`src/rtl/bullet_hit_scheduler_if.sv`:
```
// Bus bundle between the game logic and the bullet hit scheduler.
// The game logic (master) drives player/bullet state and frame pulses.
// The scheduler (slave) returns kill requests and player status.
interface bullet_hit_scheduler_if #(
  parameter int N_SLOTS = 4
);
  logic                    frame_tick;
  logic                    new_game;
  logic [9:0]              p_x;
  logic [9:0]              p_y;
  logic                    player_en;
  logic [10*N_SLOTS-1:0]   eb_x;
  logic [10*N_SLOTS-1:0]   eb_y;
  logic [N_SLOTS-1:0]      eb_en;
  logic [N_SLOTS-1:0]      kill_req;
  logic [3:0]              health;
  logic                    hit_pulse;
  logic                    invuln;
  logic                    boom;
  logic                    scan_busy;
  logic                    scan_done;
  logic                    overrun;

  modport master (
    output frame_tick, new_game, p_x, p_y, player_en, eb_x, eb_y, eb_en,
    input  kill_req, health, hit_pulse, invuln, boom, scan_busy, scan_done, overrun
  );

  modport slave (
    input  frame_tick, new_game, p_x, p_y, player_en, eb_x, eb_y, eb_en,
    output kill_req, health, hit_pulse, invuln, boom, scan_busy, scan_done, overrun
  );
endinterface

```
`src/rtl/bullet_hit_scheduler.sv`:
```
// Bullet hit scheduler: once per frame, walks the enemy-bullet slots one per
// cycle through a single shared hit-box comparator, requests removal of any
// bullet touching the player, and manages health, invulnerability and boom.
module bullet_hit_scheduler #(
  parameter int N_SLOTS       = 4,
  parameter int INIT_HEALTH   = 3,
  parameter int INVULN_FRAMES = 30
) (
  input  logic                         clk,
  input  logic                         rst,
  bullet_hit_scheduler_if.slave        bus
);

  localparam int IDX_W = (N_SLOTS > 1) ? $clog2(N_SLOTS) : 1;
  localparam int CNT_W = (INVULN_FRAMES > 0) ? $clog2(INVULN_FRAMES + 1) : 1;
  localparam logic [IDX_W-1:0] LAST_IDX    = IDX_W'(N_SLOTS - 1);
  localparam logic [3:0]       INIT_H      = 4'(INIT_HEALTH);
  localparam logic [CNT_W-1:0] INVULN_LOAD = CNT_W'(INVULN_FRAMES);

  typedef enum logic [1:0] {
    IDLE,
    SCAN,
    DONE
  } state_e;

  state_e             state_q, state_d;
  logic [IDX_W-1:0]   slotIdx_q, slotIdx_d;
  logic [3:0]         health_q, health_d;
  logic [CNT_W-1:0]   invCnt_q, invCnt_d;
  logic               boom_q, boom_d;
  logic               accepted_q, accepted_d;
  logic [N_SLOTS-1:0] killReq_q, killReq_d;
  logic               hitPulse_q, hitPulse_d;
  logic               overrun_q, overrun_d;

  logic [9:0]         ebX [N_SLOTS];
  logic [9:0]         ebY [N_SLOTS];
  logic [10:0]        selX, selY, pX, pY;
  logic               overlap;
  logic               candidate;
  logic               invulnNow;

  for (genvar g = 0; g < N_SLOTS; g++) begin : g_unpack
    assign ebX[g] = bus.eb_x[10*g+9 : 10*g];
    assign ebY[g] = bus.eb_y[10*g+9 : 10*g];
  end

  assign invulnNow = (invCnt_q != '0);

  // Single hit-box comparator, fed by the slot currently selected by the scan index.
  always_comb begin
    selX = {1'b0, ebX[slotIdx_q]};
    selY = {1'b0, ebY[slotIdx_q]};
    pX   = {1'b0, bus.p_x};
    pY   = {1'b0, bus.p_y};
    overlap = (pX + 11'd10 >= selX) && (pX < selX + 11'd50) &&
              (pY + 11'd50 >= selY) && (pY < selY + 11'd40);
    candidate = (state_q == SCAN) && bus.eb_en[slotIdx_q] && bus.player_en &&
                (health_q != 4'd0) && !boom_q && overlap;
  end

  // Next-state logic for the scan FSM, health, invulnerability and pulse outputs.
  always_comb begin
    state_d    = state_q;
    slotIdx_d  = slotIdx_q;
    health_d   = health_q;
    invCnt_d   = invCnt_q;
    boom_d     = boom_q | (health_q == 4'd0);
    accepted_d = accepted_q;
    killReq_d  = '0;
    hitPulse_d = 1'b0;
    overrun_d  = bus.frame_tick && (state_q != IDLE);

    if (bus.frame_tick && invulnNow) begin
      invCnt_d = invCnt_q - CNT_W'(1);
    end

    case (state_q)
      IDLE: begin
        if (bus.frame_tick) begin
          state_d    = SCAN;
          slotIdx_d  = '0;
          accepted_d = 1'b0;
        end
      end
      SCAN: begin
        if (candidate) begin
          killReq_d[slotIdx_q] = 1'b1;
          if (!invulnNow && !accepted_q) begin
            health_d   = health_q - 4'd1;
            hitPulse_d = 1'b1;
            invCnt_d   = INVULN_LOAD;
            accepted_d = 1'b1;
          end
        end
        if (slotIdx_q == LAST_IDX) begin
          state_d   = DONE;
          slotIdx_d = '0;
        end else begin
          slotIdx_d = slotIdx_q + IDX_W'(1);
        end
      end
      DONE: begin
        state_d = IDLE;
      end
      default: begin
        state_d = IDLE;
      end
    endcase

    if (bus.new_game) begin
      state_d    = IDLE;
      slotIdx_d  = '0;
      health_d   = INIT_H;
      invCnt_d   = '0;
      boom_d     = 1'b0;
      accepted_d = 1'b0;
      killReq_d  = '0;
      hitPulse_d = 1'b0;
    end
  end

  // State registers; reset aborts any scan in flight.
  always_ff @(posedge clk or posedge rst) begin
    if (rst) begin
      state_q    <= IDLE;
      slotIdx_q  <= '0;
      health_q   <= INIT_H;
      invCnt_q   <= '0;
      boom_q     <= 1'b0;
      accepted_q <= 1'b0;
      killReq_q  <= '0;
      hitPulse_q <= 1'b0;
      overrun_q  <= 1'b0;
    end else begin
      state_q    <= state_d;
      slotIdx_q  <= slotIdx_d;
      health_q   <= health_d;
      invCnt_q   <= invCnt_d;
      boom_q     <= boom_d;
      accepted_q <= accepted_d;
      killReq_q  <= killReq_d;
      hitPulse_q <= hitPulse_d;
      overrun_q  <= overrun_d;
    end
  end

  assign bus.kill_req  = killReq_q;
  assign bus.health    = health_q;
  assign bus.hit_pulse = hitPulse_q;
  assign bus.invuln    = invulnNow;
  assign bus.boom      = boom_q;
  assign bus.scan_busy = (state_q == SCAN) || (state_q == DONE);
  assign bus.scan_done = (state_q == DONE);
  assign bus.overrun   = overrun_q;

endmodule

```
`src/flat_wrapper.sv`:
```
// flat-port wrapper written by rule: the top's interface ports become plain ports
module bullet_hit_scheduler_flat 
#(
  parameter int N_SLOTS       = 4,
  parameter int INIT_HEALTH   = 3,
  parameter int INVULN_FRAMES = 30
)
  (clk, rst, bus_frame_tick, bus_new_game, bus_p_x, bus_p_y, bus_player_en, bus_eb_x, bus_eb_y, bus_eb_en, bus_kill_req, bus_health, bus_hit_pulse, bus_invuln, bus_boom, bus_scan_busy, bus_scan_done, bus_overrun);
  bullet_hit_scheduler_if #(.N_SLOTS(N_SLOTS)) bus_i ();
  input  logic clk;
  input  logic rst;
  input wire logic [$bits(bus_i.frame_tick)-1:0] bus_frame_tick;
  input wire logic [$bits(bus_i.new_game)-1:0] bus_new_game;
  input wire logic [$bits(bus_i.p_x)-1:0] bus_p_x;
  input wire logic [$bits(bus_i.p_y)-1:0] bus_p_y;
  input wire logic [$bits(bus_i.player_en)-1:0] bus_player_en;
  input wire logic [$bits(bus_i.eb_x)-1:0] bus_eb_x;
  input wire logic [$bits(bus_i.eb_y)-1:0] bus_eb_y;
  input wire logic [$bits(bus_i.eb_en)-1:0] bus_eb_en;
  output wire logic [$bits(bus_i.kill_req)-1:0] bus_kill_req;
  output wire logic [$bits(bus_i.health)-1:0] bus_health;
  output wire logic [$bits(bus_i.hit_pulse)-1:0] bus_hit_pulse;
  output wire logic [$bits(bus_i.invuln)-1:0] bus_invuln;
  output wire logic [$bits(bus_i.boom)-1:0] bus_boom;
  output wire logic [$bits(bus_i.scan_busy)-1:0] bus_scan_busy;
  output wire logic [$bits(bus_i.scan_done)-1:0] bus_scan_done;
  output wire logic [$bits(bus_i.overrun)-1:0] bus_overrun;
  assign bus_i.frame_tick = bus_frame_tick;
  assign bus_i.new_game = bus_new_game;
  assign bus_i.p_x = bus_p_x;
  assign bus_i.p_y = bus_p_y;
  assign bus_i.player_en = bus_player_en;
  assign bus_i.eb_x = bus_eb_x;
  assign bus_i.eb_y = bus_eb_y;
  assign bus_i.eb_en = bus_eb_en;
  assign bus_kill_req = bus_i.kill_req;
  assign bus_health = bus_i.health;
  assign bus_hit_pulse = bus_i.hit_pulse;
  assign bus_invuln = bus_i.invuln;
  assign bus_boom = bus_i.boom;
  assign bus_scan_busy = bus_i.scan_busy;
  assign bus_scan_done = bus_i.scan_done;
  assign bus_overrun = bus_i.overrun;
  bullet_hit_scheduler #(.N_SLOTS(N_SLOTS), .INIT_HEALTH(INIT_HEALTH), .INVULN_FRAMES(INVULN_FRAMES)) u_core (.clk(clk), .rst(rst), .bus(bus_i));
endmodule
```
`config.mk`:
```
export PLATFORM = asap7
export DESIGN_NAME = bullet_hit_scheduler_flat
export DESIGN_NICKNAME = d
export VERILOG_FILES = /design/src/rtl/bullet_hit_scheduler_if.sv /design/src/rtl/bullet_hit_scheduler.sv /design/src/flat_wrapper.sv
export SDC_FILE = /design/constraint.sdc
export NUM_CORES = 1
export LEC_CHECK = 0
export BUFFER_PORTS_ARGS = -buffer_cell BUFx2_ASAP7_75t_R
export CORE_MARGIN = 1
export CORE_UTILIZATION = 40
export CORNER = WC
export CTS_CLUSTER_SIZE = 16
export DETAILED_ROUTE_END_ITERATION = 10
export HOLD_SLACK_MARGIN = 5.0
export PLACE_DENSITY = 0.73
export SETUP_SLACK_MARGIN = 50.0
export SYNTH_ARGS = -nofsm -noshare
export SYNTH_HDL_FRONTEND = slang
export SYNTH_SLANG_ARGS = --single-unit
```
`constraint.sdc`:
```
# times in ps, capacitances in fF
create_clock -name clk -period 2340 [get_ports clk]
set_input_delay 117 -clock clk [delete_from_list [all_inputs] [get_ports clk]]
set_output_delay 117 -clock clk [all_outputs]
set_load 2 [all_outputs]
```
==> results of run 1 <==
-- stage by stage --
step           instance area, µm²  std cells  power (W)
6_report                     62.8        647  0.0000774
4_1_cts                      62.8        647  0.0000773
5_1_grt                      62.8        647  0.0000806
2_1_floorplan                53.8        459  0.0000664
3_5_place_dp                 62.4        643  0.0000726
3_3_place_gp                 62.4        643  0.0000720
-- area by class of cell --
class | count | area [µm²]
multi-input combinational | 338 | 39.5
fill | 643 | 67.0
inverter | 53 | 2.46
tap | 84 | 2.45
sequential | 21 | 7.96
clock buffer | 4 | 0.379
timing repair buffer | 126 | 9.19
tie | 21 | 0.919
-- report_power, final --
part / switching [W] / internal (W)
Clock: 0.00000243 / 0.00000214
Combinational: 0.0000303 / 0.0000337
Sequential: 0.00000120 / 0.00000700
-- flip-flops by register name, indices dropped and copies added, names as in the netlist, 2 cells and up --
| signal | cells |
|---|---|
| u_core.invCnt_q | 5 |
| u_core.state_q | 2 |
| u_core.bus.health | 4 |
| u_core.slotIdx_q | 2 |
| u_core.bus.kill_req | 4 |
-- critical path, cell delays in order, from the launching register on --
cell and delay [ps]:
DFFASRHQNx1 132, BUFx2 109, INVx3 91, OA211x2 94, AO21x1 61, FAx1 84, OA21x2 43, OR5x1 71
AO221x1 53, OR3x1 76, OR4x1 93, NAND2x2 28
-- logic make-up after synthesis --
family	count (synthesis)	synth area share [%]
AO/OA/AOI/OAI	144	35.9
buffers and inverters	79	10.3
flip-flops	21	15.0
other	1	0.0827
AND/OR/NAND/NOR	160	28.6
adder cells (fa/ha/maj)	6	1.63
XOR/XNOR	28	8.52
-- routing by layer --
metal / routed length [µm] / global-route usage, % / share of wire [%] / up-vias
M6: 0 / 0 / 0 / 0
M7: 0 / 0 / 0 / -
M3: 567 / 15.8 / 47 / 310
M5: 44 / 1.69 / 3.6 / 0
M1: - / - / - / 1784
M4: 157 / 3.64 / 13 / 53
M2: 445 / 17.4 / 37 / 2318
-- cells in the mapped netlist, types with 2 or more instances --
library cell | count | area (µm²)
DFFASRHQNx1 | 21 | 7.96
INVx1 | 50 | 2.19
NOR2x1 | 16 | 1.40
OA211x2 | 27 | 3.15
BUFx2 | 11 | 0.802
AO222x2 | 2 | 0.350
AND5x1 | 2 | 0.233
XOR2x2 | 13 | 2.08
NAND2x1 | 37 | 3.24
OR4x1 | 7 | 0.714
BUFx12f | 3 | 0.787
BUFx3 | 6 | 0.525
AND2x2 | 36 | 3.15
OA21x2 | 19 | 1.94
OR5x1 | 4 | 0.467
OAI22x1 | 3 | 0.437
OR2x2 | 19 | 1.66
OAI21x1 | 12 | 1.40
OA221x2 | 2 | 0.467
NAND2x2 | 2 | 0.292
AO32x1 | 2 | 0.233
OR3x1 | 11 | 0.962
NOR3x1 | 5 | 0.802
BUFx6f | 5 | 0.729
OA22x2 | 3 | 0.437
AO221x1 | 7 | 1.02
AOI22x1 | 3 | 0.437
XNOR2x2 | 14 | 2.25
NAND3x1 | 2 | 0.321
AO22x1 | 6 | 0.787
AND4x1 | 8 | 0.816
AOI211x1 | 5 | 0.875
MAJx2 | 5 | 0.656
AO211x2 | 16 | 3.73
AOI21x1 | 3 | 0.350
AND3x1 | 9 | 0.787
AO21x1 | 29 | 2.54
-- worst min path at each step --
| stage | end | slack [ps] | cells after the start |
|---|---|---|---|
| finish | u_core.bus.overrun | 71 | 2 |
| global route | u_core.bus.overrun | 71 | 2 |
| CTS | u_core.bus.overrun | 71 | 2 |
| detailed placement | u_core.bus.health[3] | 98 | 1 |
| global placement | u_core.bus.health[3] | 100 | 1 |
| floorplan | u_core.bus.health[3] | 93 | 1 |
==> summary.md, run 1 <==
| Metric | Value |
|---|---|
| DRT antenna net count | `0` |
| Initial core utilization | `40.7%` |
| Post-layout util | `48.4%` |
| Largest net degree at the start of global routing | `44` |
| CP max FO | `26` |
| Unrepaired setup endpoints after global routing | `false` |
| Share of layout cells above drive strength 1 | `52.8%` |
| Finish-stage setup viols | `0` |
| Die W | `13.5 µm` |
| LEAKAGE | `633 nW` |
| R2R depth | `11` |
| Post-place setup slack | `1375 ps` |
| CP Launch Point | `u_core.slotIdx_q[1]` |
| Gate Count Post-Synth | `439` |
| Netlist cell types | `51` |
| FF+latch count, synth | `21` |
| Clock transition at the registers of the reported paths | `34 ps` |
| DRC viols | `0` |
| Ys async rst share | `100%` |
| Antenna diode count | `0` |
| Seq/Total Area, Yosys | `15.0%` |
| Mapped Area | `52.9 µm²` |
| Hold Path Class | `in -> reg` |
| Setup slack after layout | `1357 ps` |
| DR vias/cell | `6.90` |
| Minimum clock period | `983 ps` |
| Max_cap viols | `0` |
| Req. time, crit path | `2385 ps` |
| Startpoint types | `flop` |
| Worst path arrival time | `1028 ps` |
| Vias after detailed routing | `4465` |
| GR Util All Layers | `7.91%` |
| Post_cts resized | `0` |
| Worst setup path endpoint | `u_core.invCnt_q[4]` |
| RR Startpoint | `u_core.slotIdx_q[1]` |
| Peak supply drop | `379 µV` |
| Worst hold slack | `71.4 ps` |
| Leading cell type in the layout, fill and taps excluded | `BUFx2` |
| Hold path start | `bus_frame_tick` |
| Global-route wire length before repair | `1920 µm` |
| CP Class | `reg -> reg` |
| Initial DRC count | `95` |
| Hold Fails Final Rpt | `0` |
| Worst slew pin tran | `251 ps` |
| CTS buffer count | `3` |
| GRT overflow | `0` |
| WL/cell | `1.88 µm` |
| Max-slew violations | `0` |
| Die area | `182 µm²` |
| Clock skew | `3.79 ps` |
| Synth Flop Type | `DFFASRHQNx1` |
| Clock Latency Late Sink | `74 ps` |
| Flop-to-flop setup slack | `1357 ps` |
| Reg2reg end | `u_core.invCnt_q[4]` |
| CTS tree | `done` |
| DR pass1 iterations | `4` |
| Syn avg cell area | `0.120 µm²` |
| Setup repair bufs after CTS | `0` |
| Slew headroom | `21.6%` |
| Root buffer cell | `BUFx4` |
| Syn. warnings | `1` |
| Total wire length | `1220 µm` |
| Area delta synth->final | `18.8%` |
| H-tree lvl count | `1` |
| FMAX | `1.02 GHz` |
| Top Ports | `123` |
| PortBufs | `122` |
| Total power divided by cell area | `1230 mW/mm²` |
| Die height | `13.5 µm` |
| Detail Placement HPWL | `1030 µm` |
| Clock Path Buffers | `2` |
| Setup_tns | `0 ps` |
| CP Capture Type | `flop` |
| Commonest cells after routing, fill and taps aside | `BUFx2 (127), INVx1 (50), NAND2x1 (37)` |
| Core Region | `130 µm²` |
| Final period utilization | `42.0%` |
| Vias in the first global route | `4209` |
| Core Rows | `42` |
| Hold_buf cts | `0` |
| Final #Nets | `674` |
| Routability cong. | `0.557` |
| CTS sink count | `21` |
| Result of the run | `finished clean` |
(Power assumes the default switching activity.)
==> run 2, diff against run 1 <==
Settings changed: PLACE_DENSITY 0.73 to 0.76.
Clock period 2340 ps to 810 ps, I/O delays scaled along.
==> run 2 against run 1 <==
Worst setup slack got worse by 1300 ps. Clock power increased to 3.8 times the previous value. Critical path depth increased by 1. Clock-buffer cell count unchanged. Die area unchanged.
==> summary.md, run 2 (synthesis results as in run 1) <==
| Metric | Value |
|---|---|
| Largest net degree at the start of global routing | `30 (was 44)` |
| Max_cap viols | `0 (unchanged)` |
| Max reg flops | `5 (unchanged)` |
| Commonest cells after routing, fill and taps aside | `BUFx2 (146), INVx1 (50), NAND2x1 (37) (was BUFx2 (127), INVx1 (50), NAND2x1 (37))` |
| Slew headroom | `53.5% (was 21.6%)` |
| Final cell count without fillers | `682 (was 647)` |
| Antenna diode count | `0 (unchanged)` |
| FMAX | `1.34 GHz (was 1.02 GHz)` |
| H-tree lvl count | `1 (unchanged)` |
| Core Region | `130 µm² (unchanged)` |
| DR pass1 iterations | `4 (unchanged)` |
| Worst hold slack | `15.5 ps (was 71.4 ps)` |
| DP Area | `63.2 µm² (was 62.4 µm²)` |
| Final #Nets | `709 (was 674)` |
| Register Area | `7.96 µm² (unchanged)` |
| Total wire length | `1330 µm (was 1220 µm)` |
| Final Cell Area | `66.9 µm² (was 62.8 µm²)` |
| Hold Fails Final Rpt | `0 (unchanged)` |
| Cells after DPL | `652 (was 643)` |
| Global-route wire length before repair | `2020 µm (was 1920 µm)` |
| Minimum clock period | `748 ps (was 983 ps)` |
| CP Capture Type | `flop (unchanged)` |
| Clock Latency Late Sink | `77 ps (was 74 ps)` |
| CP max FO | `7 (was 26)` |
| Finish-stage setup viols | `0 (unchanged)` |
| Area delta synth->final | `26.5% (was 18.8%)` |
| Clock skew | `4.99 ps (was 3.79 ps)` |
| FILL cells | `686 (was 643)` |
| CTS buffer count | `3 (unchanged)` |
| CTS tree | `done (unchanged)` |
| PortBufs | `122 (unchanged)` |
| CTS sink count | `21 (unchanged)` |
| Worst slew pin tran | `149 ps (was 251 ps)` |
| Die height | `13.5 µm (unchanged)` |
| Clock transition at the registers of the reported paths | `38 ps (was 34 ps)` |
| Vias in the first global route | `4399 (was 4209)` |
| CP Class | `reg -> reg (unchanged)` |
| Largest reg by FF count | `u_core.invCnt_q (unchanged)` |
| Root buffer cell | `BUFx4 (unchanged)` |
| Share of layout cells above drive strength 1 | `56.7% (was 52.8%)` |
| Die W | `13.5 µm (unchanged)` |
| Worst path arrival time | `801 ps (was 1028 ps)` |
| LEAKAGE | `725 nW (was 633 nW)` |
| Max-slew violations | `0 (unchanged)` |
| Startpoint types | `flop (unchanged)` |
| DRT antenna net count | `0 (unchanged)` |
| DR vias/cell | `6.84 (was 6.90)` |
| DRC viols | `0 (unchanged)` |
| Hold Path Class | `in -> async (was in -> reg)` |
| Top Ports | `123 (unchanged)` |
| Routability cong. | `0.549 (was 0.557)` |
| Clock Path Buffers | `2 (unchanged)` |
| Core Rows | `42 (unchanged)` |
| Unrepaired setup endpoints after global routing | `false (unchanged)` |
| Final period utilization | `92.4% (was 42.0%)` |
| Initial core utilization | `40.7% (unchanged)` |
| Leading cell type in the layout, fill and taps excluded | `BUFx2 (unchanged)` |
| Peak supply drop | `979 µV (was 379 µV)` |
| Detail Placement HPWL | `1060 µm (was 1030 µm)` |
| Die area | `182 µm² (unchanged)` |
| GRT overflow | `0 (unchanged)` |
| GR Util All Layers | `8.30% (was 7.91%)` |
| Setup_tns | `0 ps (unchanged)` |
| Vias after detailed routing | `4668 (was 4465)` |
| R2R depth | `12 (was 11)` |
| Initial DRC count | `103 (was 95)` |
| Total power divided by cell area | `3640 mW/mm² (was 1230 mW/mm²)` |
| WL/cell | `1.94 µm (was 1.88 µm)` |
| Result of the run | `finished clean (unchanged)` |
| Footprint of the multi-input gates | `39.6 µm² (was 39.5 µm²)` |
| Req. time, crit path | `862 ps (was 2385 ps)` |
==> run 2: cell types whose count changed in the layout (fill, tap and decap cells not counted), sizes merged <==
cell / before / now
INV: 53 / 54
BUF: 130 / 164
==> run 2: per-stage QoR <==
stage               util, %  setup slack [ps]  total power, W
floorplan                 -              47.6        0.000192
global placement       48.7              24.1        0.000210
detailed placement     48.7              12.0        0.000213
CTS                    49.9              51.0        0.000233
global route           51.5              47.8        0.000253
finish                 51.5              61.8        0.000243
==> run 2: area by class of cell <==
cell class | count | area share, %
Multi-Input combinational cell | 338 | 59.2
Timing Repair Buffer | 160 | 19.3
Sequential cell | 21 | 11.9
Inverter | 53 | 3.70
Tap cell | 84 | 3.66
Tie cell | 21 | 1.37
Clock buffer | 4 | 0.763
Timing Repair inverter | 1 | 0.0871
==> run 2: worst paths after layout <==
| path | from | endpoint | slack (ps) |
|---|---|---|---|
| setup / recovery | u_core.slotIdx_q[0] | u_core.invCnt_q[4] | 62 |
| hold / removal | rst | u_core.bus.overrun | 15 |
| setup reg to reg | u_core.slotIdx_q[0] | u_core.invCnt_q[4] | 62 |
| hold reg to reg | u_core.bus.health[3] | u_core.bus.health[3] | 100 |
| max in group asynchronous | rst | u_core.bus.health[1] | 714 |
| min in group clk | bus_frame_tick | u_core.bus.overrun | 21 |
==> run 2: power by group <==
part	total (W)	internal (W)	switching, W
Sequential	0.0000225	0.0000202	0.00000232
Combinational	0.000204	0.000109	0.0000943
Clock	0.0000172	0.00000929	0.00000788
Total	0.000243	0.000138	0.000104
==> run 2: routing by layer <==
layer	global-route usage [%]	wire [µm]	vias up
M1	-	-	1855
M2	19.1	504	2434
M3	15.9	598	330
M4	3.73	174	49
M5	1.89	47	0
M6	0	0	0
M7	0	0	-
==> run 2: timing repair <==
item	CTS	global route
cloned	1	3
resized for setup	9	24
endpoints found under the setup margin	9	12
hold buffers	2	0
pin swaps	5	11
setup buffers	7	13
hold endpoints to repair	2	0
==> run 2: critical path: stages, from the launching register on <==
cell and delay [ps]:
DFFASRHQNx1 105, BUFx10 52, BUFx3 35, OA211x2 51, OR4x1 73, AO21x2 56, OA21x2 42, OA222x2 43
AND2x2 30, AO221x1 49, OR3x2 74, OR4x1 84, NAND2x2 28
==> run 3, diff against run 2 <==
Settings changed: REMOVE_ABC_BUFFERS set to 1.
==> run 3 against run 2 <==
Sequential share of layout area rose by 0.27 points. Flip-flop and latch count did not move. Routed wire length decreased by 6.8%. Cell count decreased by 2.1%. Clock power is essentially flat. Sequential power up 2%. Worst setup slack worse by 21 ps. Total power is 3.4% lower. Critical endpoint unchanged.
==> summary.md, run 3 (synthesis results as in run 1) <==
| Metric | Value |
|---|---|
| Result of the run | `finished clean (unchanged)` |
| Initial core utilization | `40.7% (unchanged)` |
| GRT overflow | `0 (unchanged)` |
| Worst path arrival time | `817 ps (was 801 ps)` |
| CP Capture Type | `flop (unchanged)` |
| Final #Nets | `695 (was 709)` |
| Largest net degree at the start of global routing | `30 (unchanged)` |
| CTS tree | `done (unchanged)` |
| Total power divided by cell area | `3590 mW/mm² (was 3640 mW/mm²)` |
| Vias in the first global route | `4310 (was 4399)` |
| Clock transition at the registers of the reported paths | `37 ps (was 38 ps)` |
| Clock Path Buffers | `2 (unchanged)` |
| Unrepaired setup endpoints after global routing | `true (was false)` |
| Share of layout cells above drive strength 1 | `55.7% (was 56.7%)` |
| M2 wire length | `470 µm (was 504 µm)` |
| Final cell count without fillers | `668 (was 682)` |
| Largest reg by FF count | `u_core.invCnt_q (unchanged)` |
| Routability cong. | `0.574 (was 0.549)` |
| Total wire length | `1240 µm (was 1330 µm)` |
| Max reg flops | `5 (unchanged)` |
| Top Ports | `123 (unchanged)` |
| CP max FO | `7 (unchanged)` |
| Setup_tns | `0 ps (unchanged)` |
| R2R depth | `13 (was 12)` |
| Final period utilization | `95.0% (was 92.4%)` |
| Die W | `13.5 µm (unchanged)` |
| Max incr delay on CP | `108 ps (was 105 ps)` |
| DRC viols | `0 (unchanged)` |
| DP Area | `63.1 µm² (was 63.2 µm²)` |
| Worst slew pin tran | `149 ps (about the same)` |
| DR vias/cell | `6.87 (was 6.84)` |
| Detail Placement HPWL | `1020 µm (was 1060 µm)` |
| PnR Total Power | `0.000235 W (was 0.000243 W)` |
| Die height | `13.5 µm (unchanged)` |
| WP buf/inv | `2 (unchanged)` |
| Antenna diode count | `0 (unchanged)` |
| Clock Latency Late Sink | `76 ps (was 77 ps)` |
| Startpoint types | `flop (unchanged)` |
| Req. time, crit path | `858 ps (was 862 ps)` |
| Peak supply drop | `1080 µV (was 979 µV)` |
| M4 routed WL | `165 µm (was 174 µm)` |
| Cells after DPL | `650 (was 652)` |
| Flop-to-flop setup slack | `41 ps (was 62 ps)` |
| Worst-path cell chain | `BUFx10 > BUFx12f > NAND2x2 > OA211x2 > OR4x1 > AO21x2 > OA21x2 > OA222x2 > AND2x2 > AO221x1 > OR3x2 > OR4x1 > NAND2x2 (was BUFx10 > BUFx3 > OA211x2 > OR4x1 > AO21x2 > OA21x2 > OA222x2 > AND2x2 > AO221x1 > OR3x2 > OR4x1 > NAND2x2)` |
| Finish-stage setup viols | `0 (unchanged)` |
| Max-slew violations | `0 (unchanged)` |
| Minimum clock period | `769 ps (was 748 ps)` |
| Vias after detailed routing | `4587 (was 4668)` |
| M3 WL | `559 µm (was 598 µm)` |
| Crit path max-delay family | `simple AND/OR/NAND/NOR gates (unchanged)` |
| Leading cell type in the layout, fill and taps excluded | `BUFx2 (unchanged)` |
| Root buffer cell | `BUFx4 (unchanged)` |
| GR Util All Layers | `7.93% (was 8.30%)` |
| Hold Path Class | `in -> async (unchanged)` |
| DR pass1 iterations | `3 (was 4)` |
| CTS buffer count | `3 (unchanged)` |
| PortBufs | `122 (unchanged)` |
| WL/cell | `1.85 µm (was 1.94 µm)` |
| Clock skew | `4.47 ps (was 4.99 ps)` |
| Reg2reg end | `u_core.invCnt_q[4] (unchanged)` |
| Crit-path slowest cell | `DFFASRHQNx1 (unchanged)` |
| Core Region | `130 µm² (unchanged)` |
| Die area | `182 µm² (unchanged)` |
| DRT antenna net count | `0 (unchanged)` |
| Initial DRC count | `89 (was 103)` |
| Max_cap viols | `0 (unchanged)` |
| Global-route wire length before repair | `1930 µm (was 2020 µm)` |
| Commonest cells after routing, fill and taps aside | `BUFx2 (139), INVx1 (50), NAND2x1 (36), AND2x2 (36), OA211x2 (27) (was BUFx2 (146), INVx1 (50), NAND2x1 (37))` |
| LEAKAGE | `691 nW (was 725 nW)` |
| Worst hold slack | `14.9 ps (was 15.5 ps)` |
| Area delta synth->final | `23.7% (was 26.5%)` |
| Slew headroom | `53.5% (about the same)` |
| CTS sink count | `21 (unchanged)` |
| FMAX | `1.30 GHz (was 1.34 GHz)` |
| Final Cell Area | `65.4 µm² (was 66.9 µm²)` |
| H-tree lvl count | `1 (unchanged)` |
| Core Rows | `42 (unchanged)` |
| CP Class | `reg -> reg (unchanged)` |
| RR Startpoint | `u_core.slotIdx_q[0] (unchanged)` |
| Hold Fails Final Rpt | `0 (unchanged)` |
| FILL cells | `679 (was 686)` |
[run 3: cell count changes in the layout (fill, tap and decap cells not counted), sizes merged]
cell / change
BUF: -13
INV: -1
[run 3: area by class of cell]
type	count	area (µm²)	share of cell area (%)
flip-flops and latches	21	7.96	12.2
repair buffers	147	11.4	17.5
well taps	84	2.45	3.74
tie cells	21	0.919	1.40
multi-input cells	338	39.6	60.6
inverters	53	2.55	3.90
clock buffers	4	0.510	0.780
[run 3: stage by stage]
stage	utilization, %	setup slack [ps]
after floorplan	-	-246
after detailed placement	48.6	9.21
after CTS	50.2	41.0
final	50.4	40.6
after global placement	48.6	19.3
after global routing	50.4	26.7
[run 3: timing repair]
item,4_1_cts,5_1_grt
gates cloned,1,0
hold buffers,2,0
pin swaps,8,7
endpoints found under the setup margin,9,14
endpoints found under the hold margin,2,0
gates resized for setup,17,3
setup buffers,9,2
[run 3: layer usage]
metal  global-route usage, %  vias to the layer above  part of all wire (%)
M2                      18.2                     2416                    38
M6                         0                        0                     0
M5                      1.55                        0                   3.2
M7                         0                        -                     0
M4                      3.47                       45                    13
M1                         -                     1826                     -
M3                      15.4                      300                    45
[run 3: worst max path at each step]
stage | startpoint | endpoint | slack (ps) | depth (start not counted)
3_3_place_gp | u_core.slotIdx_q[0] | u_core.invCnt_q[4] | 19 | 13
2_1_floorplan | u_core.slotIdx_q[0] | u_core.invCnt_q[4] | -246 | 11
3_5_place_dp | u_core.slotIdx_q[0] | u_core.invCnt_q[4] | 9 | 13
4_1_cts | u_core.slotIdx_q[0] | u_core.invCnt_q[4] | 41 | 13
5_1_grt | u_core.slotIdx_q[0] | u_core.invCnt_q[4] | 27 | 13
6_report | u_core.slotIdx_q[0] | u_core.invCnt_q[4] | 41 | 13
[run 3: power by group]
group	switching [W]	internal, W
logic	0.0000910	0.000104
registers	0.00000270	0.0000202
clock network	0.00000762	0.00000928
total	0.000101	0.000133
[run 3: worst reg2reg max path, stage by stage (launching register included)]
cell and delay, ps:
DFFASRHQNx1 108, BUFx10 54, BUFx12f 34, NAND2x2 13
OA211x2 54, OR4x1 75, AO21x2 56, OA21x2 42
OA222x2 44, AND2x2 30, AO221x1 50, OR3x2 69
OR4x1 89, NAND2x2 25
